This run uses the IHP SG13G2 PDK with a modified .lib file. The gates' delay, capacitance and power values were changed, so the results differ from those of the original IHP SG13G2. The other PDK files (.lef, .gds, wire RC) are unchanged.

## src/rtl/ro_freq_counter.sv

```systemverilog
// ro_freq_counter: enables the ring oscillator, synchronizes its output and counts
// rising edges over a fixed clk window after a settle period.
module ro_freq_counter #(
    parameter int WINDOW_CYCLES = 1000,
    parameter int SETTLE_CYCLES = 8,
    parameter int SYNC_STAGES   = 2,
    parameter int CNT_W         = 16
) (
    input  logic             clk,
    input  logic             rst,
    input  logic             start,
    input  logic             ro_out,
    output logic             ro_en,
    output logic             busy,
    output logic [CNT_W-1:0] count,
    output logic             valid,
    output logic             overflow
);
    localparam logic [1:0] IDLE   = 2'd0;
    localparam logic [1:0] SETTLE = 2'd1;
    localparam logic [1:0] COUNT  = 2'd2;
    localparam logic [1:0] DONE   = 2'd3;
    localparam int TW = $clog2((WINDOW_CYCLES > SETTLE_CYCLES ? WINDOW_CYCLES : SETTLE_CYCLES) + 1);

    logic [1:0]             r_state;
    logic [SYNC_STAGES-1:0] r_sync;
    logic                   r_hist;
    logic                   r_sat;
    logic                   r_ro_en;
    logic                   r_valid;
    logic                   r_overflow;
    logic [TW-1:0]          r_timer;
    logic [CNT_W-1:0]       r_edges;
    logic [CNT_W-1:0]       r_count;
    logic                   w_rise;
    logic                   w_count_rise;
    logic                   w_at_max;
    logic                   w_settle_end;
    logic                   w_count_end;
    logic                   w_sat_next;
    logic [CNT_W-1:0]       w_edges_next;

    assign w_rise       = r_sync[SYNC_STAGES-1] & ~r_hist;
    assign w_count_rise = (r_state == COUNT) & w_rise;
    assign w_at_max     = &r_edges;
    assign w_settle_end = r_timer == TW'(SETTLE_CYCLES - 1);
    assign w_count_end  = r_timer == TW'(WINDOW_CYCLES - 1);
    // Saturate rather than wrap; the sticky flag records any rise lost at the ceiling.
    assign w_edges_next = (w_count_rise && !w_at_max) ? r_edges + CNT_W'(1) : r_edges;
    assign w_sat_next   = r_sat | (w_count_rise & w_at_max);

    always_ff @(posedge clk) begin
        if (rst) begin
            r_state    <= IDLE;
            r_sync     <= '0;
            r_hist     <= 1'b0;
            r_sat      <= 1'b0;
            r_ro_en    <= 1'b0;
            r_valid    <= 1'b0;
            r_overflow <= 1'b0;
            r_timer    <= '0;
            r_edges    <= '0;
            r_count    <= '0;
        end else begin
            r_sync  <= {r_sync[SYNC_STAGES-2:0], ro_out};
            r_hist  <= r_sync[SYNC_STAGES-1];
            r_valid <= 1'b0;
            if (r_state == IDLE) begin
                if (start) begin
                    r_state <= SETTLE;
                    r_ro_en <= 1'b1;
                    r_timer <= '0;
                    r_edges <= '0;
                    r_sat   <= 1'b0;
                end
            end else if (r_state == SETTLE) begin
                r_timer <= w_settle_end ? '0 : r_timer + TW'(1);
                r_state <= w_settle_end ? COUNT : SETTLE;
            end else if (r_state == COUNT) begin
                r_edges <= w_edges_next;
                r_sat   <= w_sat_next;
                r_timer <= r_timer + TW'(1);
                if (w_count_end) begin
                    r_state    <= DONE;
                    r_ro_en    <= 1'b0;
                    r_valid    <= 1'b1;
                    r_count    <= w_edges_next;
                    r_overflow <= w_sat_next;
                end
            end else begin
                r_state <= IDLE;
            end
        end
    end

    assign ro_en    = r_ro_en;
    assign busy     = r_state != IDLE;
    assign count    = r_count;
    assign valid    = r_valid;
    assign overflow = r_overflow;
endmodule
```

## config.mk

```make
export PLATFORM = ihp-sg13g2
export DESIGN_NAME = ro_freq_counter
export DESIGN_NICKNAME = d
export VERILOG_FILES = /design/src/rtl/ro_freq_counter.sv
export SDC_FILE = /design/constraint.sdc
export NUM_CORES = 1
export LEC_CHECK = 0
export ABC_AREA = 1
export BUFFER_PORTS_ARGS = -buffer_cell sg13g2_buf_2
export CORE_MARGIN = 24
export CORE_UTILIZATION = 58
export DETAILED_ROUTE_END_ITERATION = 16
export LIB_FILES = /design/modified/sg13g2_stdcell_typ_1p20V_25C.lib
export MAX_ROUTING_LAYER = Metal4
export PLACE_DENSITY_LB_ADDON = 0.05
export SETUP_SLACK_MARGIN = 0.02
export SLEW_MARGIN = 20
export SYNTH_ARGS = -nofsm -noshare
export SYNTH_HDL_FRONTEND = slang
export SYNTH_SLANG_ARGS = --single-unit
```

## constraint.sdc

```tcl
create_clock -name clk -period 1.1 [get_ports clk]
set_clock_uncertainty 0.05 [all_clocks]
set_input_delay 0.275 -clock clk [delete_from_list [all_inputs] [get_ports clk]]
set_output_delay 0.275 -clock clk [all_outputs]
set_load 0.03 [all_outputs]
```

## ihp-sg13g2_excerpts/config.mk

```make
# Excerpt of ihp-sg13g2/config.mk
# A value set with ?= is a default, which the design's own settings replace.
export DONT_USE_CELLS += \
sg13g2_lgcp_1 \
sg13g2_sighold \
sg13g2_slgcp_1 \
sg13g2_dfrbp_2
export CORE_MARGIN ?= 17.5
export PLACE_DENSITY ?= 0.65
export MIN_ROUTING_LAYER    ?= Metal2
export MAX_ROUTING_LAYER    ?= Metal5
```

## ihp-sg13g2_excerpts/tech.lef

```lef
# Excerpt of ihp-sg13g2/lef/sg13g2_tech.lef
LAYER Metal2
  TYPE ROUTING ;
  DIRECTION VERTICAL ;
  PITCH 0.48 ;
  WIDTH 0.20 ;
END Metal2
LAYER Metal3
  TYPE ROUTING ;
  DIRECTION HORIZONTAL ;
  PITCH 0.42 ;
  WIDTH 0.20 ;
END Metal3
LAYER Metal4
  TYPE ROUTING ;
  DIRECTION VERTICAL ;
  PITCH 0.48 ;
  WIDTH 0.20 ;
END Metal4
LAYER Metal5
  TYPE ROUTING ;
  DIRECTION HORIZONTAL ;
  PITCH 0.42 ;
  WIDTH 0.20 ;
END Metal5
# Excerpt of ihp-sg13g2/lef/sg13g2_stdcell.lef
SITE CoreSite
  CLASS CORE ;
  SIZE 0.48 BY 3.78 ;
END CoreSite
```

## ihp-sg13g2_excerpts/setRC.tcl

```tcl
# Excerpt of ihp-sg13g2/setRC.tcl
# Resistance in kohm and capacitance in pF, per um of wire. Final timing uses extracted values instead.
set_layer_rc -layer Metal2 -resistance 2.53519E-03 -capacitance 1.69121E-04
set_layer_rc -layer Metal3 -resistance 1.54329E-03 -capacitance 1.82832E-04
set_layer_rc -layer Metal4 -resistance 6.31424E-04 -capacitance 1.66454E-04
set_layer_rc -layer Metal5 -resistance 6.84051E-04 -capacitance 8.57431E-05
set_wire_rc -signal -resistance 2.07259E-03 -capacitance 1.73072E-04
set_wire_rc -clock -resistance 2.48603E-03 -capacitance 1.44812E-04
```

## ihp-sg13g2_excerpts/modified/cells.lib

```liberty
/* Modified .lib (not the original IHP SG13G2 values) */
/* Excerpt of the modified library that the flow read. It holds, for a selection of cell families,
   the type with the most instances after synthesis (run 1). Some cells of the worst setup path
   after layout (run 1) are included. Some of that path's arcs have their delay table, with only the
   index points near the path's slews and loads. The other tables are samples, cut to their first
   index points. Everything else is left out. */
/* /design/modified/sg13g2_stdcell_typ_1p20V_25C.lib (modified) */
library (sg13g2_stdcell_typ_1p20V_25C) {
  delay_model : table_lookup;
  capacitive_load_unit (1,pf);
  leakage_power_unit : "1pW";
  time_unit : "1ns";
  voltage_unit : "1V";
  nom_voltage : 1.2;
  power_lut_template (POWER_7x7ds1) {
    variable_1 : input_transition_time;
    variable_2 : total_output_net_capacitance;
  }
  lu_table_template (TIMING_DELAY_7x7ds1) {
    variable_1 : input_net_transition;
    variable_2 : total_output_net_capacitance;
  }
  power_lut_template (passive_POWER_7x1ds1) {
    variable_1 : input_transition_time;
  }
  cell (sg13g2_a21oi_1) {
    area : 9.072;
    cell_leakage_power : 220.941;
    pin (Y) {
      direction : "output";
      function : "!((A1*A2)+B1)";
      max_capacitance : 0.3;
      internal_power () {
        related_pin : "B1";
        rise_power (POWER_7x7ds1) {
          index_1 ("0.0186, 0.0966, 0.174");
          index_2 ("0.001, 0.0234, 0.039");
          values ( \
            "0.00379222, 0.00454885, 0.00447905", \
            "0.0036917, 0.00412802, 0.00420924", \
            "0.00395211, 0.00399857, 0.00409919" \
          );
        }
      }
    }
    pin (A1) {
      direction : "input";
      capacitance : 0.00262211;
    }
    pin (A2) {
      direction : "input";
      capacitance : 0.00265306;
    }
    pin (B1) {
      direction : "input";
      capacitance : 0.00250411;
    }
  }
  cell (sg13g2_a21oi_2) {
    area : 14.5152;
    pin (Y) {
      direction : "output";
      function : "!((A1*A2)+B1)";
      max_capacitance : 0.6;
      timing () {
        related_pin : "A1";
        timing_sense : negative_unate;
        timing_type : combinational;
        cell_rise (TIMING_DELAY_7x7ds1) {
          index_1 ("0.0186, 0.0966");
          index_2 ("0.001, 0.0468");
          values ( \
            "0.027748, 0.116038", \
            "0.0437436, 0.13708" \
          );
        }
      }
    }
    pin (A1) {
      direction : "input";
      capacitance : 0.00505734;
    }
    pin (A2) {
      direction : "input";
      capacitance : 0.00528984;
    }
    pin (B1) {
      direction : "input";
      capacitance : 0.0049069;
    }
  }
  cell (sg13g2_and2_1) {
    area : 9.072;
    cell_leakage_power : 138.986;
    pin (X) {
      direction : "output";
      function : "(A*B)";
      max_capacitance : 0.3;
      timing () {
        related_pin : "A";
        timing_sense : positive_unate;
        timing_type : combinational;
        cell_rise (TIMING_DELAY_7x7ds1) {
          index_1 ("0.0186, 0.0966");
          index_2 ("0.001, 0.0234, 0.039");
          values ( \
            "0.0411044, 0.0837508, 0.110847", \
            "0.0610621, 0.104312, 0.131361" \
          );
        }
      }
    }
    pin (A) {
      direction : "input";
      capacitance : 0.00185607;
    }
    pin (B) {
      direction : "input";
      capacitance : 0.00185137;
    }
  }
  cell (sg13g2_buf_1) {
    area : 7.2576;
    cell_leakage_power : 121.349;
    pin (X) {
      direction : "output";
      function : "A";
      max_capacitance : 0.3;
      timing () {
        related_pin : "A";
        timing_sense : positive_unate;
        timing_type : combinational;
        cell_rise (TIMING_DELAY_7x7ds1) {
          index_1 ("0.0186, 0.0966");
          index_2 ("0.001, 0.0234, 0.039");
          values ( \
            "0.0447308, 0.103784, 0.143002", \
            "0.0746769, 0.134305, 0.173588" \
          );
        }
      }
    }
    pin (A) {
      direction : "input";
      capacitance : 0.00226339;
    }
  }
  cell (sg13g2_dfrbpq_1) {
    area : 48.9888;
    cell_leakage_power : 689.197;
    pin (Q) {
      direction : "output";
      function : "IQ";
      max_capacitance : 0.3;
    }
    pin (CLK) {
      direction : "input";
      capacitance : 0.00191108;
      internal_power () {
        rise_power (passive_POWER_7x1ds1) {
          index_1 ("0.0186, 0.0966, 0.174");
          values ( \
            "0.0151341, 0.0146049, 0.0146411" \
          );
        }
      }
    }
    pin (D) {
      direction : "input";
      capacitance : 0.000979538;
    }
    pin (RESET_B) {
      direction : "input";
      capacitance : 0.0035098;
    }
    ff (IQ,IQN) {
      clear : "RESET_B'";
      clocked_on : "CLK";
      next_state : "D";
    }
  }
  cell (sg13g2_dfrbpq_2) {
    area : 50.8032;
    pin (Q) {
      direction : "output";
      function : "IQ";
      max_capacitance : 0.6;
      timing () {
        related_pin : "CLK";
        timing_sense : non_unate;
        timing_type : rising_edge;
        cell_rise (TIMING_DELAY_7x7ds1) {
          index_1 ("0.0186, 0.0966, 0.174");
          index_2 ("0.001, 0.0468");
          values ( \
            "0.185902, 0.265562", \
            "0.227581, 0.307231", \
            "0.256094, 0.335726" \
          );
        }
      }
    }
    pin (CLK) {
      direction : "input";
      capacitance : 0.00191755;
    }
    pin (D) {
      direction : "input";
      capacitance : 0.000982063;
    }
    pin (RESET_B) {
      direction : "input";
      capacitance : 0.0035402;
    }
    ff (IQ,IQN) {
      clear : "RESET_B'";
      clocked_on : "CLK";
      next_state : "D";
    }
  }
  cell (sg13g2_inv_1) {
    area : 5.4432;
    cell_leakage_power : 117.816;
    pin (Y) {
      direction : "output";
      function : "!(A)";
      max_capacitance : 0.3;
    }
    pin (A) {
      direction : "input";
      capacitance : 0.00240866;
    }
  }
  cell (sg13g2_inv_4) {
    area : 10.8864;
    pin (Y) {
      direction : "output";
      function : "!(A)";
      max_capacitance : 1.2;
      timing () {
        related_pin : "A";
        timing_sense : negative_unate;
        timing_type : combinational;
        cell_fall (TIMING_DELAY_7x7ds1) {
          index_1 ("0.0186, 0.0966, 0.174");
          index_2 ("0.001, 0.0936");
          values ( \
            "0.00959611, 0.0425474", \
            "0.0188684, 0.0694294", \
            "0.023561, 0.0894599" \
          );
        }
      }
    }
    pin (A) {
      direction : "input";
      capacitance : 0.00942572;
    }
  }
  cell (sg13g2_nand2_1) {
    area : 7.2576;
    cell_leakage_power : 77.9958;
    pin (Y) {
      direction : "output";
      function : "!(A*B)";
      max_capacitance : 0.3;
      internal_power () {
        related_pin : "B";
        rise_power (POWER_7x7ds1) {
          index_1 ("0.0186, 0.0966, 0.174");
          index_2 ("0.001, 0.0234");
          values ( \
            "0.00351021, 0.00377571", \
            "0.0032357, 0.00353075", \
            "0.00344505, 0.00341978" \
          );
        }
      }
    }
    pin (A) {
      direction : "input";
      capacitance : 0.00288593;
    }
    pin (B) {
      direction : "input";
      capacitance : 0.00297812;
    }
  }
  cell (sg13g2_nand3b_1) {
    area : 12.7008;
    pin (Y) {
      direction : "output";
      function : "!(!A_N*B*C)";
      max_capacitance : 0.3;
      timing () {
        related_pin : "B";
        timing_sense : negative_unate;
        timing_type : combinational;
        cell_fall (TIMING_DELAY_7x7ds1) {
          index_1 ("0.0186, 0.0966");
          index_2 ("0.001, 0.0234");
          values ( \
            "0.0376751, 0.128921", \
            "0.0542887, 0.151379" \
          );
        }
      }
    }
    pin (A_N) {
      direction : "input";
      capacitance : 0.00222256;
    }
    pin (B) {
      direction : "input";
      capacitance : 0.00297309;
    }
    pin (C) {
      direction : "input";
      capacitance : 0.00298984;
    }
  }
  cell (sg13g2_nor2_1) {
    area : 7.2576;
    cell_leakage_power : 79.6066;
    pin (Y) {
      direction : "output";
      function : "!(A+B)";
      max_capacitance : 0.3;
    }
    pin (A) {
      direction : "input";
      capacitance : 0.00261498;
    }
    pin (B) {
      direction : "input";
      capacitance : 0.00251039;
    }
  }
  cell (sg13g2_nor2b_2) {
    area : 12.7008;
    pin (Y) {
      direction : "output";
      function : "!(A+!B_N)";
      max_capacitance : 0.6;
      timing () {
        related_pin : "A";
        timing_sense : negative_unate;
        timing_type : combinational;
        cell_rise (TIMING_DELAY_7x7ds1) {
          index_1 ("0.0966, 0.174");
          index_2 ("0.001, 0.0468");
          values ( \
            "0.0348876, 0.137525", \
            "0.0419582, 0.160359" \
          );
        }
      }
    }
    pin (A) {
      direction : "input";
      capacitance : 0.00487762;
    }
    pin (B_N) {
      direction : "input";
      capacitance : 0.0023052;
    }
  }
  cell (sg13g2_nor3_2) {
    area : 16.3296;
    pin (Y) {
      direction : "output";
      function : "!(A+B+C)";
      max_capacitance : 0.6;
      timing () {
        related_pin : "A";
        timing_sense : negative_unate;
        timing_type : combinational;
        cell_rise (TIMING_DELAY_7x7ds1) {
          index_1 ("0.0186, 0.0966");
          index_2 ("0.001, 0.0468");
          values ( \
            "0.0474779, 0.186669", \
            "0.0645255, 0.205272" \
          );
        }
      }
    }
    pin (A) {
      direction : "input";
      capacitance : 0.00495333;
    }
    pin (B) {
      direction : "input";
      capacitance : 0.00494655;
    }
    pin (C) {
      direction : "input";
      capacitance : 0.00479179;
    }
  }
  cell (sg13g2_o21ai_1) {
    area : 9.072;
    cell_leakage_power : 231.751;
    pin (Y) {
      direction : "output";
      function : "!((A1+A2)*B1)";
      max_capacitance : 0.3;
      timing () {
        related_pin : "A1";
        timing_sense : negative_unate;
        timing_type : combinational;
        cell_rise (TIMING_DELAY_7x7ds1) {
          index_1 ("0.0186, 0.0966, 0.174");
          index_2 ("0.001, 0.0234");
          values ( \
            "0.0621626, 0.207973", \
            "0.0886739, 0.23811", \
            "0.105912, 0.263901" \
          );
        }
      }
    }
    pin (A1) {
      direction : "input";
      capacitance : 0.00320297;
    }
    pin (A2) {
      direction : "input";
      capacitance : 0.00317357;
    }
    pin (B1) {
      direction : "input";
      capacitance : 0.00304915;
    }
  }
  cell (sg13g2_tiehi) {
    area : 7.2576;
    cell_leakage_power : 96.3897;
    pin (L_HI) {
      direction : "output";
      function : "1";
    }
  }
  cell (sg13g2_xnor2_1) {
    area : 14.5152;
    cell_leakage_power : 243.459;
    pin (Y) {
      direction : "output";
      function : "!(A^B)";
      max_capacitance : 0.3;
      timing () {
        related_pin : "A";
        timing_sense : non_unate;
        timing_type : combinational;
        cell_rise (TIMING_DELAY_7x7ds1) {
          index_1 ("0.0186, 0.0966");
          index_2 ("0.001, 0.0234, 0.039");
          values ( \
            "0.0576599, 0.1976, 0.292928", \
            "0.0868541, 0.231698, 0.327412" \
          );
        }
      }
    }
    pin (A) {
      direction : "input";
      capacitance : 0.00494718;
    }
    pin (B) {
      direction : "input";
      capacitance : 0.00447771;
    }
  }
}
```

(results with the modified .lib)
# After elaboration in Yosys (flattened, before gate mapping)
# Cells that the tools add are included.
[totals]
elab_cells = 67
latch_bits = 0
ram_bits = 0
input_bits = 4
reg_bits = 51
out_inout_bits = 20
n_memories = 0
mem_bits_ro = 0
[op_classes]
div = 0
order_cmp = 0
shifts = 0
eq_ne = 7
reduce_logical = 14
n_addsub = 2
multipliers = 0
bitwise_logic = 8
muxes = 26
[op_table]
columns = ["cell", "count"]
rows = [
  ["16-bit two-way mux", 5],
  ["10-bit two-way mux", 5],
  ["16-bit by 1-bit adder with 16-bit output (second input constant)", 1],
  ["16-bit AND reduction", 1],
  ["2-bit two-way mux", 6],
  ["10-bit by 1-bit adder with 10-bit output (second input constant)", 1],
  ["10-bit == test (second input constant)", 1],
  ["10-bit by 3-bit == test with 1-bit output (second input constant)", 1],
  ["1-bit two-way mux", 10],
  ["4-bit AND reduction", 2],
  ["2-bit nonzero test", 3],
  ["2-bit inequality test (second input constant)", 2],
  ["4-bit inequality test (second input constant)", 1],
  ["1-bit inverter", 4],
  ["2-bit AND reduction", 2],
  ["4-bit OR reduction", 1],
  ["1-bit bitwise AND", 3],
  ["3-bit AND reduction", 1],
  ["3-bit nonzero test", 1],
  ["2-bit by 1-bit == test with 1-bit output (second input constant)", 1],
  ["2-bit == test (second input constant)", 1],
  ["2-bit logical NOT", 1],
  ["1-bit logical AND", 1],
  ["1-bit logical NOT", 1],
  ["1-bit bitwise OR", 1],
]

# Logic depth before layout (Yosys ltp)
# Gate-level depths: netlist (run 1).
[logic_depth]
word_depth = 8
depth_mapped = 12
depth_no_buf = 12

# Least setup slack after synthesis (run 1)
# No wires, ideal clock.
[synth_timing]
kind = "register to register"
from = "reg r_state[1]"
to = "reg r_timer[9]"
arrival_ns = 0.793
period_less_slack_ns = 0.972
path_stages_with_launch = 13
required_ns = 0.920
slack_ns = 0.128
setup_time_ns = 0.130
path_buffers = 0
path_cell_list = "dfrbpq_1 > nor2_1 > inv_1 > nor2_1 > nor2b_1 > nand2b_1 > nor2b_1 > nand2_1 > nor2_1 > nand2_1 > nor3_2 > nand2b_1 > a21oi_1"
[synth_between]
elab_chain_len = 3
word_cells_on_any_way = 8
cone_classes = "3 x eq/ne; 2 x mux; 3 x reduce/logical"
[synth_rtl]
columns = ["item", "line_no", "text"]
rows = [
  ["start, declared", "25", "logic [1:0] r_state;"],
  ["start signal, assigned", "78", "r_state <= w_settle_end ? COUNT : SETTLE;"],
  ["2-bit by 1-bit == test with 1-bit output (tied with other cells)", "76", "end else if (r_state == SETTLE) begin"],
  ["3-bit nonzero test (no source line) (tied with other cells)", "--", ""],
  ["2-bit AND reduction (no source line) or 10-bit two-way mux (tied branches)", "--", ""],
  ["end signal, assigned", "77", "r_timer <= w_settle_end ? '0 : r_timer + TW'(1);"],
  ["end signal, assigned", "82", "r_timer <= r_timer + TW'(1);"],
  ["end, declared", "32", "logic [TW-1:0] r_timer;"],
]
# Several ways; a longest one is shown, not always the timed one.
# A chain may end at the register's enable or synchronous reset.

# Worst setup path after layout (run 1)
[layout_timing]
from = "reg r_state[1]"
to = "reg r_edges[12]"
[layout_between]
elab_chain_len = 7
word_cells_on_any_way = 13
cone_classes = "4 x eq/ne; 4 x mux; 1 x bitwise; 4 x reduce/logical"
[layout_rtl]
columns = ["item", "line_no", "text"]
rows = [
  ["2-bit == test", "44, 79", ""],
  ["1-bit bitwise AND", "44", "assign w_count_rise = (r_state == COUNT) & w_rise;"],
  ["1-bit logical AND", "49", "assign w_edges_next = (w_count_rise && !w_at_max) ? r_edges + CNT_W'(1) : r_edges;"],
  ["16-bit two-way mux", "49", ""],
  ["16-bit two-way mux", "79", "end else if (r_state == COUNT) begin"],
  ["16-bit two-way mux", "76", ""],
  ["16-bit two-way mux", "68", "if (r_state == IDLE) begin"],
  ["end signal, assigned", "80", "r_edges <= w_edges_next;"],
  ["end, declared", "33", "logic [CNT_W-1:0] r_edges;"],
]
# Several ways; a longest one is shown, not always the timed one. The select of a mux whose other input is x is not followed.

# Cells and area after synthesis (run 1), for the excerpt's cell types
[synth_cell_usage]
columns = ["lib_cell", "count", "total_area_um2"]
rows = [
  ["nand2_1", 57, 413.7],
  ["dfrbpq_1", 51, 2498.4],
  ["inv_1", 32, 174.2],
  ["a21oi_1", 31, 281.2],
  ["nor2_1", 27, 196.0],
  ["o21ai_1", 14, 127.0],
  ["buf_1", 6, 43.5],
  ["xnor2_1", 3, 43.5],
  ["nor3_2", 2, 32.7],
  ["a21oi_2", 2, 29.0],
  ["and2_1", 2, 18.1],
  ["nand3b_1", 1, 12.7],
  ["nor2b_2", 1, 12.7],
  ["inv_4", 1, 10.9],
  ["tiehi", 1, 7.3],
  ["other types (15)", 70, 711.2],
  ["total", 301, 4612.2],
]

# Cell delays on the worst setup path of the routed design (run 1)
# Loads are pin plus wire capacitance. Wire resistance can move a delay away from a plain table lookup.
[layout_launch]
kind = "register to register"
launch_clk_at_ns = 0.1986
[layout_arcs]
columns = ["lib_cell", "pins", "edge_in_out", "input_wire_delay_ns", "input_slew_ns", "load_pF", "arc_delay_ns"]
rows = [
  ["dfrbpq_2", "CLK->Q", "rise->rise", 0.0000, 0.0380, 0.0181, 0.2259],
  ["inv_4", "A->Y", "rise->fall", 0.0002, 0.0547, 0.0121, 0.0188],
  ["nor2_2", "B->Y", "fall->rise", 0.0002, 0.0124, 0.0113, 0.0410],
  ["nand3b_1", "B->Y", "rise->fall", 0.0000, 0.0433, 0.0134, 0.0945],
  ["nor3_2", "A->Y", "fall->rise", 0.0002, 0.0893, 0.0238, 0.1326],
  ["nand3_1", "A->Y", "rise->fall", 0.0005, 0.1215, 0.0150, 0.1141],
  ["nor2b_2", "A->Y", "fall->rise", 0.0001, 0.1026, 0.0212, 0.0811],
  ["nand2_2", "A->Y", "rise->fall", 0.0001, 0.0760, 0.0188, 0.0589],
  ["nand2_2", "A->Y", "fall->rise", 0.0004, 0.0494, 0.0074, 0.0257],
  ["nand3_1", "A->Y", "rise->fall", 0.0000, 0.0203, 0.0063, 0.0516],
  ["a21oi_2", "A1->Y", "fall->rise", 0.0000, 0.0536, 0.0040, 0.0408],
]
[layout_capture]
arrival_ns = 1.0855
required_ns = 1.1205
slack_ns = 0.0350

(results with the modified .lib)
==> impl_results.rst, run 1 <==
.. list-table::
   :header-rows: 1

   * - Metric
     - Value
   * - Number of tapcells
     - 0
   * - Total Routed Length
     - between 7 and 8 mm
   * - Class of the most critical setup path
     - reg2reg
   * - TritonCTS clock tree
     - built
   * - Buffer depth of the longest clock path
     - 2
   * - Max cap viols
     - 0
   * - Critical path required time
     - 1.12 ns
   * - Final critical path time including I/O delays and setup
     - around 1.1 ns
   * - Post-DR wirelength/cell
     - 19.1 um
   * - Post-CTS clock slew at the launch and capture registers of the worst setup and hold paths
     - ~0.04 ns
   * - Share of the synthesized area in compound gates (AO/OA/AOI/OAI)
     - 0.0976
   * - Post-synthesis sequential area ratio
     - 0.542
   * - Post-DRT Antenna Nets
     - 0
   * - Critical Path AT
     - between 1 and 1.5 ns
   * - Simple-gate area share of the yosys netlist
     - 0.275
   * - Starting DRT DRC Count
     - approximately 140
   * - Worst Setup End Kind
     - register
   * - Library cell with the largest summed area after synthesis
     - sg13g2_dfrbpq_1
   * - Post-route DRC violation count
     - 0
   * - Cts-stage hold buffer count
     - 0
   * - Share of the synthesized area in the top cell type
     - 0.542
   * - Capture point of the worst reg-to-reg path
     - r_edges[12]
   * - Xor-xnor portion of the synthesized cell area
     - 0.0189
   * - Max-fanout violation count
     - 0
   * - Routability Congestion
     - 0.571
   * - Initial antenna violation count
     - 0
   * - Starting density of the core
     - 0.625
   * - Die Footprint
     - 18800 um^2
   * - Slew of the pin with the lowest slew margin
     - 0.144 ns
   * - Worst hold slack after final layout
     - between 0.15 and 0.2 ns
   * - Worst Hold End
     - r_sync[0]
   * - Share of post-route cells with drive strength above 1
     - 0.173
   * - Number of warnings issued by yosys
     - 1
   * - Cell area after synthesis
     - roughly 4600 um^2
   * - Area taken by flip-flops and latches
     - ~2500 um^2
   * - Vias after detailed routing
     - ~2200
   * - Final Hold Vio Count
     - 0
   * - Die boundary width
     - 137 um
   * - End-of-flow core utilization
     - 0.755
   * - Number of max-slew violations in the final report
     - 0
   * - Hold path start
     - ro_out
   * - Setup repair after global routing missed its margin
     - true
   * - # fillers
     - 364
   * - Count of final setup violators
     - 0
   * - Count of nets after finishing
     - between 400 and 500
   * - Critical path cell sequence
     - inv_4 -> nor2_2 -> nand3b_1 -> nor3_2 -> nand3_1 -> nor2b_2 -> nand2_2 -> nand2_2 -> nand3_1 -> a21oi_2
   * - Max Freq
     - 0.939 GHz
   * - Ratio of final minimum period to clock period
     - 0.968
   * - Register-to-register setup slack
     - approximately 0.035 ns
   * - Max-slew headroom at the worst pin
     - 0.943
   * - Largest family of logic cells by synthesized area
     - simple AND/OR/NAND/NOR gates
   * - Worst vdd ir
     - 7.48 mV
   * - Synthesized netlist cell count
     - about 300
   * - Footprint of the multi-input gates
     - 1840 um^2
   * - 1st-pass router iterations
     - 4
   * - Static Leakage
     - 0.196 uW
   * - Root cell of the clock tree
     - sg13g2_buf_4
   * - Cells taking the most area after synthesis
     - sg13g2_dfrbpq_1 (54%), sg13g2_nand2_1 (9.0%), sg13g2_a21oi_1 (6.1%)
   * - R2R Path Start
     - r_state[1]
   * - Most repeated cell in the gate-level netlist after synthesis
     - sg13g2_nand2_1
   * - Per-instance average area after synthesis
     - about 15 um^2
   * - Ant diodes
     - 0
   * - DIE HEIGHT
     - roughly 140 um
   * - Maximum number of pins on one net before global-route repair
     - 9
   * - Largest fanout of any net on the critical path
     - 4
   * - WHS Path Cells
     - 2
   * - Vias in the first global route
     - a little over 2000
   * - Count of cell types in the netlist
     - 30
   * - Boundary Pins
     - 24
   * - # port buffers
     - 23
   * - Global-route wire length before repair
     - 12.5 mm
   * - Max stage delay cell, worst path
     - sg13g2_dfrbpq_2
   * - Type of the worst min-delay path
     - in2reg
   * - PD cells
     - 810 nW/um^2
   * - Mux share of post-synthesis cell area
     - 0
   * - Startpoint type of the worst setup path
     - register
   * - Max stage delay on crit path
     - between 0.2 and 0.25 ns
   * - Overflow left after global routing
     - 0
   * - Result of the run
     - finished clean
   * - H-tree levels
     - 3
   * - List of most frequent post-synthesis cells
     - sg13g2_nand2_1 (57), sg13g2_dfrbpq_1 (51), sg13g2_inv_1 (32)
   * - Area added between synthesis and finish
     - 20.8%
   * - Via density
     - 5.27
   * - Cts bufs inserted
     - 9
   * - Detailed placement HPWL
     - 6.09 mm
   * - Area of the core
     - 7380 um^2
   * - Floorplan row count
     - 22
   * - Synthesized flop and latch total
     - 51
   * - Total global-route track usage
     - 0.0784
   * - Path depth of the worst reg2reg path
     - 10
   * - Clock latency on the worst-skew pair
     - roughly 0.2 ns
   * - Clock sink count
     - between 50 and 60
   * - Primary FF master, synth
     - sg13g2_dfrbpq_1
-- final cells by class --
type	count	area share
Timing Repair Buffer	55	0.0869
Clock buffer	14	0.0299
Inverter	34	0.0345
Sequential cell	51	0.451
Tie cell	51	0.0664
Multi-Input combinational cell	205	0.331
-- per-stage QoR --
stage | total power [uW] | cells | setup TNS, ns | cell area, um^2 | setup WS [ns]
after floorplan | 3560 | 351 | 0 | 4980 | 0.128
after global placement | 3590 | 385 | 0 | 5260 | 0.0611
after detailed placement | 3590 | 385 | 0 | 5260 | 0.0309
after CTS | 4520 | 399 | 0 | 5430 | 0.0290
after global routing | 4600 | 410 | -0.100 | 5570 | -0.0197
final | 4520 | 410 | 0 | 5570 | 0.0350
-- worst max-delay path by stage --
| stage | from | to |
|---|---|---|
| CTS | r_state[0] | r_timer[9] |
| global route | r_state[1] | r_edges[12] |
| floorplan | r_state[1] | r_timer[9] |
| finish | r_state[1] | r_edges[12] |
| global placement | start | r_timer[9] |
| detailed placement | r_state[1] | r_edges[12] |
-- metal layers --
metal / track usage / share of wire / vias to the layer above / wire length, um
Metal5: - / 0 / - / 0
Metal4: 0 / 0.022 / 0 / 174
Metal3: 0.0823 / 0.40 / 44 / 3140
Metal2: 0.152 / 0.58 / 943 / 4520
Metal1: - / - / 1173 / -
-- cells in the final DEF, fill, tap and decap left out, types with 10 or more instances in the layout --
master,netlist,layout
sg13g2_tiehi,1,51
sg13g2_inv_1,32,32
sg13g2_nand3_1,24,24
sg13g2_dfrbpq_1,51,41
sg13g2_buf_1,6,32
sg13g2_o21ai_1,14,14
sg13g2_buf_4,0,10
sg13g2_nor2_1,27,25
sg13g2_nand2_1,57,54
sg13g2_a21oi_1,31,31
sg13g2_dfrbpq_2,0,10
sg13g2_buf_2,2,25
sg13g2_nor3_1,10,10
-- state kept, by name, indices dropped and copies added, names as in the netlist --
signal,flops
valid,1
overflow,1
r_state,2
r_sync,2
r_edges,16
count,16
r_sat,1
ro_en,1
r_timer,10
r_hist,1
-- power by group --
group	internal, uW	switching, uW
clock network	618	331
registers	3460	5.43
logic	37.5	65.0
total	4110	401
-- worst max-delay path, delay by kind of cell, from the launching register on --
| family | cells | cell delay (ns) |
|---|---|---|
| and+or+nand+nor | 8 | 0.59 |
| DFF | 1 | 0.23 |
| AOI/OAI and AO/OA | 1 | 0.04 |
| buffers and inverters | 1 | 0.02 |
-- cell families (layout without fill, tap and decap cells) --
logic type / after synthesis / count (layout)
other: 1 / 51
AND/OR/NAND/NOR: 151 / 151
XOR/XNOR: 6 / 6
buffers and inverters: 44 / 103
flip-flops: 51 / 51
AO/OA/AOI/OAI: 48 / 48
-- timing repair --
action                                  CTS  global route
endpoints found under the setup margin    2            32
setup buffers                             0            11
gates resized for setup                   1            20
pin swaps                                 1             6
gates cloned                              0             0
Power figures use the tool's default switching activity.
==> run 2: changes to the inputs <==
--- a/config.mk
+++ b/config.mk
@@ -8,7 +8,7 @@
 export ABC_AREA = 1
 export BUFFER_PORTS_ARGS = -buffer_cell sg13g2_buf_2
 export CORE_MARGIN = 24
-export CORE_UTILIZATION = 58
+export CORE_UTILIZATION = 45
 export DETAILED_ROUTE_END_ITERATION = 16
 export LIB_FILES = /design/modified/sg13g2_stdcell_typ_1p20V_25C.lib
 export MAX_ROUTING_LAYER = Metal4
(results with the modified .lib)
==> run 2 against run 1 <==
- die area rose by 18%
- sequential power barely moved
- critical endpoint unchanged
- total power rose by 0.29%
- largest power group unchanged
- sequential cell count did not move
- largest cell class unchanged
==> impl_results.rst, run 2 (synthesis gave the netlist of run 1 again) <==
.. list-table::
   :header-rows: 1

   * - Metric
     - Value
   * - Number of buffer and inverter stages on the critical path
     - 1
   * - Starting density of the core
     - 0.466
   * - Type of the worst min-delay path
     - in2reg
   * - Ant diodes
     - 0
   * - Largest fanout of any net on the critical path
     - 4
   * - Cts-stage hold buffer count
     - 0
   * - Post-route DRC violation count
     - 0
   * - Kind of cell with the highest combined delay on the critical path
     - simple AND/OR/NAND/NOR gates
   * - R2R Path Start
     - r_state[1]
   * - Startpoint type of the worst setup path
     - register
   * - Max cap viols
     - 0
   * - Routability Congestion
     - 0.584
   * - Max Freq
     - between 0.9 and 1 GHz
   * - Clock latency on the worst-skew pair
     - between 0.2 and 0.25 ns
   * - Number of non-filler instances in the completed layout
     - 410
   * - Static Leakage
     - around 0.45 uW
   * - Initial antenna violation count
     - 0
   * - Critical path required time
     - about 1.1 ns
   * - Hold path start
     - ro_out
   * - Sum Neg Setup Slack
     - 0 ns
   * - DIE HEIGHT
     - between 100 and 150 um
   * - Worst Hold End
     - r_sync[0]
   * - Cell total after placement
     - 387
   * - Max stage delay cell, worst path
     - sg13g2_dfrbpq_2
   * - Slew of the pin with the lowest slew margin
     - roughly 0.16 ns
   * - Boundary Pins
     - 24
   * - Total global-route track usage
     - 0.0693
   * - Worst Setup End Kind
     - register
   * - Starting DRT DRC Count
     - between 100 and 150
   * - WHS Path Cells
     - 2
   * - Post-DRT Antenna Nets
     - 0
   * - Register-to-register setup slack
     - roughly 0.064 ns
   * - End-of-flow core utilization
     - 0.565
   * - Detailed placement HPWL
     - about 6 mm
   * - Floorplan row count
     - 26
   * - Result of the run
     - finished clean
   * - Routed length on Metal3
     - roughly 3.5 mm
   * - Via density
     - ~5.1
   * - Post-route Metal2 wirelength
     - between 4 and 5 mm
   * - Class of the most critical setup path
     - reg2reg
   * - Setup repair after global routing missed its margin
     - true
   * - Number of tapcells
     - 0
   * - Global-route wire length before repair
     - 12.4 mm
   * - 1st-pass router iterations
     - 4
   * - Worst hold slack after final layout
     - between 0.1 and 0.15 ns
   * - Max stage delay on crit path
     - approximately 0.24 ns
   * - Root cell of the clock tree
     - sg13g2_buf_4
   * - TritonCTS clock tree
     - built
   * - H-tree levels
     - 3
   * - Final Hold Vio Count
     - 0
   * - PD cells
     - between 800 and 900 nW/um^2
   * - Area added between synthesis and finish
     - 21.4%
   * - Most frequent cells in the layout
     - sg13g2_nand2_1 (51), sg13g2_tiehi (51), sg13g2_dfrbpq_1 (47), sg13g2_inv_1 (31), sg13g2_a21oi_1 (29)
   * - Share of post-route cells with drive strength above 1
     - 0.188
   * - Maximum number of pins on one net before global-route repair
     - 9
   * - Max-fanout violation count
     - 0
   * - Die Footprint
     - around 22000 um^2
   * - Overflow left after global routing
     - 0
   * - Max-slew headroom at the worst pin
     - 0.937
   * - Critical path cell sequence
     - inv_4 -> nor2_2 -> nand3b_1 -> nor3_2 -> nand3_1 -> nor2b_2 -> nand2_2 -> nand2_2 -> nand3_1 -> a21oi_2
   * - Footprint of the multi-input gates
     - approximately 1900 um^2
   * - Die boundary width
     - 149 um
   * - Number of stages on the worst setup path
     - 10
   * - Ratio of final minimum period to clock period
     - 0.942
   * - # fillers
     - ~560
   * - Count of nets after finishing
     - around 410
   * - Vias after detailed routing
     - roughly 2100
   * - Final critical path time including I/O delays and setup
     - 1.04 ns
   * - Area of the core
     - 9910 um^2
   * - Capture point of the worst reg-to-reg path
     - r_edges[12]
   * - Count of final setup violators
     - 0
   * - Worst vdd ir
     - between 7 and 8 mV
   * - # port buffers
     - 23
   * - Post-DR wirelength/cell
     - between 15 and 20 um
   * - Path depth of the worst reg2reg path
     - 10
   * - Number of max-slew violations in the final report
     - 0
   * - Post-CTS clock slew at the launch and capture registers of the worst setup and hold paths
     - around 0.040 ns
   * - Routed length on Metal4
     - between 100 and 150 um
   * - Buffer depth of the longest clock path
     - 2
   * - Area taken by flip-flops and latches
     - 2510 um^2
   * - Vias in the first global route
     - 2138
   * - Clock sink count
     - 51
   * - Total Routed Length
     - around 7.8 mm
   * - Critical Path AT
     - ~1.1 ns
   * - Cts bufs inserted
     - 9
-- run 2: changes by cell type in the layout (fill, tap and decap cells not counted), moves of 2 or more --
cell / before / now
sg13g2_buf_1: 32 / 28
sg13g2_a21oi_2: 2 / 4
sg13g2_buf_2: 25 / 28
sg13g2_nand2_1: 54 / 51
sg13g2_nor2_1: 25 / 23
sg13g2_dfrbpq_1: 41 / 47
sg13g2_nor2_2: 5 / 7
sg13g2_a21oi_1: 31 / 29
sg13g2_nand2_2: 7 / 10
sg13g2_dfrbpq_2: 10 / 4
-- run 2: power by group --
part           total [uW]  internal (uW)  switching (uW)
combinational        99.5           36.4            63.0
clock                 968            619             349
sequential           3460           3460            5.65
total                4530           4110             418
-- run 2: per-stage QoR --
| step | worst slack, ns | power [uW] | area, um^2 |
|---|---|---|---|
| after floorplan | 0.128 | 3560 | 4980 |
| after global placement | 0.0687 | 3600 | 5290 |
| after detailed placement | 0.0589 | 3600 | 5290 |
| after CTS | 0.0277 | 4560 | 5450 |
| after global routing | -0.0191 | 4650 | 5600 |
| final | 0.0641 | 4530 | 5600 |
-- run 2: worst max-delay path by stage --
stage / from / endpoint
after global placement: r_timer[0] / count[2]
after detailed placement: r_timer[0] / count[5]
after CTS: r_state[1] / r_edges[9]
after floorplan: r_state[1] / r_timer[9]
after global routing: r_state[1] / r_edges[12]
final: r_state[1] / r_edges[12]
-- run 2: area by class of cell --
cell class | instances | share of cell area
timing repair buffer | 55 | 0.0888
sequential | 51 | 0.448
clock buffer | 14 | 0.0298
tie | 51 | 0.0661
multi-input combinational | 205 | 0.333
inverter | 34 | 0.0347
-- run 2: metal layers --
layer | up-vias | global-route usage | part of all wire
Metal1 | 1173 | - | -
Metal2 | 910 | 0.125 | 0.54
Metal3 | 22 | 0.0792 | 0.45
Metal4 | 0 | 0 | 0.017
Metal5 | - | - | 0
-- run 2: worst register-to-register path, stage by stage, from the launching register on --
cell	delay [ns]
sg13g2_dfrbpq_2	0.24
sg13g2_inv_4	0.02
sg13g2_nor2_2	0.03
sg13g2_nand3b_1	0.08
sg13g2_nor3_2	0.11
sg13g2_nand3_1	0.12
sg13g2_nor2b_2	0.08
sg13g2_nand2_2	0.05
sg13g2_nand2_2	0.02
sg13g2_nand3_1	0.05
sg13g2_a21oi_2	0.04
-- run 2: repair_timing --
item | in CTS | in global routing
gates resized for setup | 0 | 25
endpoints found under the setup margin | 0 | 32
setup buffers | 0 | 9
==> run 3: changes to the inputs <==
--- a/config.mk
+++ b/config.mk
@@ -9,6 +9,7 @@
 export BUFFER_PORTS_ARGS = -buffer_cell sg13g2_buf_2
 export CORE_MARGIN = 24
 export CORE_UTILIZATION = 45
+export CTS_BUF_LIST = sg13g2_buf_4 sg13g2_buf_8
 export DETAILED_ROUTE_END_ITERATION = 16
 export LIB_FILES = /design/modified/sg13g2_stdcell_typ_1p20V_25C.lib
 export MAX_ROUTING_LAYER = Metal4
(results with the modified .lib)
==> run 3 against run 2 <==
- global-route usage did not move
- wire length is 0.22% lower
- die area unchanged
- sequential share of layout area up 0.073 points
- sequential cell count is the same
- fmax is 0.13% higher
- clock power shrank 7.1%
- final cell count is the same
==> impl_results.rst, run 3 (synthesis gave the netlist of run 1 again) <==
.. list-table::
   :header-rows: 1

   * - Metric
     - Value
   * - Result of the run
     - finished clean
   * - Boundary Pins
     - 24
   * - Floorplan row count
     - 26
   * - Critical path cell sequence
     - inv_4 -> nor2_2 -> nand3b_1 -> nor3_2 -> nand3_1 -> nor2b_2 -> nand2_2 -> nand2_2 -> nand3_1 -> a21oi_2
   * - H-tree levels
     - 3
   * - WHS Path Cells
     - 2
   * - Number of buffer and inverter stages on the critical path
     - 1
   * - Post-DRT Antenna Nets
     - 0
   * - Most frequent cells in the layout
     - sg13g2_nand2_1 (51), sg13g2_tiehi (51), sg13g2_dfrbpq_1 (47), sg13g2_inv_1 (36), sg13g2_a21oi_1 (29)
   * - Final critical path time including I/O delays and setup
     - 1.03 ns
   * - Combinational fraction of design power
     - 0.022
   * - Sw Share
     - 0.0945
   * - Starting DRT DRC Count
     - ~130
   * - Starting density of the core
     - 0.466
   * - Ant diodes
     - 0
   * - Cts-stage hold buffer count
     - 0
   * - Share of post-route cells with drive strength above 1
     - 0.188
   * - Kind of cell with the highest combined delay on the critical path
     - simple AND/OR/NAND/NOR gates
   * - Root cell of the clock tree
     - sg13g2_buf_4
   * - Max Freq
     - ~0.97 GHz
   * - Minimum setup slack after placement
     - 0.0589 ns
   * - Clock sink count
     - between 50 and 60
   * - Internal power summed over all cells
     - 4040 uW
   * - 1st-pass router iterations
     - 4
   * - Count of nets after finishing
     - just over 400
   * - # port buffers
     - 23
   * - Clock share of power
     - 0.202
   * - Largest fanout of any net on the critical path
     - 4
   * - Routability Congestion
     - about 0.58
   * - DIE HEIGHT
     - roughly 150 um
   * - Setup slack after layout
     - between 0.06 and 0.07 ns
   * - PD cells
     - between 700 and 800 nW/um^2
   * - Slew of the pin with the lowest slew margin
     - ~0.15 ns
   * - Number of tapcells
     - 0
   * - Routed length on Metal3
     - approximately 3.5 mm
   * - Via density
     - between 5 and 6
   * - Area of the core
     - roughly 9900 um^2
   * - Vias after detailed routing
     - roughly 2100
   * - Buffer depth of the longest clock path
     - 2
   * - Worst hold slack after final layout
     - 0.142 ns
   * - Max-fanout violation count
     - 0
   * - Worst vdd ir
     - between 7 and 8 mV
   * - Global-route wire length before repair
     - roughly 12 mm
   * - Clock latency on the worst-skew pair
     - 0.21 ns
   * - TritonCTS clock tree
     - built
   * - Startpoint type of the worst setup path
     - register
   * - Post-CTS clock slew at the launch and capture registers of the worst setup and hold paths
     - 0.04 ns
   * - Static Leakage
     - 0.452 uW
   * - Detailed placement HPWL
     - around 6 mm
   * - Initial antenna violation count
     - 0
   * - R2R Path Start
     - r_state[1]
   * - Vias in the first global route
     - ~2100
   * - Type of the worst min-delay path
     - in2reg
   * - Top layer in use
     - Metal4
   * - Hold path start
     - ro_out
   * - Count of final setup violators
     - 0
   * - Max cap viols
     - 0
   * - Maximum number of pins on one net before global-route repair
     - 9
   * - Max-slew headroom at the worst pin
     - 0.938
   * - Part of the total power dissipated in sequential elements
     - 0.776
   * - Routed length on Metal4
     - 128 um
   * - Total global-route track usage
     - 0.0693
   * - Worst Hold End
     - r_sync[0]
   * - Register-to-register setup slack
     - approximately 0.065 ns
   * - Path depth of the worst reg2reg path
     - 10
   * - Critical path required time
     - 1.13 ns
   * - Number of max-slew violations in the final report
     - 0
   * - Post-route DRC violation count
     - 0
   * - Total Routed Length
     - 7.73 mm
   * - Sum Neg Setup Slack
     - 0 ns
   * - Ratio of final minimum period to clock period
     - 0.940
   * - Post-DR wirelength/cell
     - about 19 um
   * - Worst Setup End Kind
     - register
   * - Final Hold Vio Count
     - 0
   * - Die Footprint
     - roughly 22000 um^2
   * - Max stage delay cell, worst path
     - sg13g2_dfrbpq_2
   * - Setup repair after global routing missed its margin
     - true
   * - End-of-flow core utilization
     - 0.564
   * - Net switching power of the design
     - 422 uW
   * - Area added between synthesis and finish
     - 21.2%
   * - Sum of internal, switching and leakage power
     - ~4500 uW
   * - Die boundary width
     - between 100 and 150 um
   * - Overflow left after global routing
     - 0
   * - Critical Path AT
     - ~1.1 ns
   * - Max stage delay on crit path
     - about 0.24 ns
   * - Capture point of the worst reg-to-reg path
     - r_edges[12]
   * - Class of the most critical setup path
     - reg2reg
   * - Cts bufs inserted
     - 9
   * - Post-route Metal2 wirelength
     - between 4 and 5 mm
## run 3: area by class of cell
cell class | instances | area [um^2]
clock inverter | 5 | 27.2
clock buffer | 9 | 131
timing repair buffer | 55 | 497
tie | 51 | 370
inverter | 34 | 194
sequential | 51 | 2510
fill | 568 | 4320
multi-input combinational | 205 | 1870
## run 3: repair_timing
item                       4_1_cts  5_1_grt
gates resized for setup          0       25
setup buffers                    0        9
hold endpoints to repair         0        0
setup endpoints to repair        0       32
## run 3: how the worst max path moves through the flow
stage               startpoint     endpoint  cells after the start
finish              r_state[1]  r_edges[12]                     10
global route        r_state[1]  r_edges[12]                     10
CTS                 r_state[1]   r_edges[9]                     10
detailed placement  r_timer[0]     count[5]                      9
global placement    r_timer[0]     count[2]                      8
floorplan           r_state[1]   r_timer[9]                     12
## run 3: metrics by stage
stage | std cells | instance area [um^2]
6_report | 410 | 5590
5_1_grt | 410 | 5590
4_1_cts | 401 | 5450
3_5_place_dp | 387 | 5290
3_3_place_gp | 387 | 5290
2_1_floorplan | 351 | 4980
## run 3: metal layers
| layer | up-vias | track usage |
|---|---|---|
| Metal5 | - | - |
| Metal4 | 0 | 0 |
| Metal3 | 28 | 0.0792 |
| Metal1 | 1173 | - |
| Metal2 | 911 | 0.125 |
## run 3: power by group through the flow
stage	combinational [uW]	sequential [uW]	clock [uW]
global route	113	3450	1010
detailed placement	96.9	3500	0
finish	99.6	3460	899
global placement	97.2	3500	0
CTS	97.2	3460	937
floorplan	56.8	3500	0
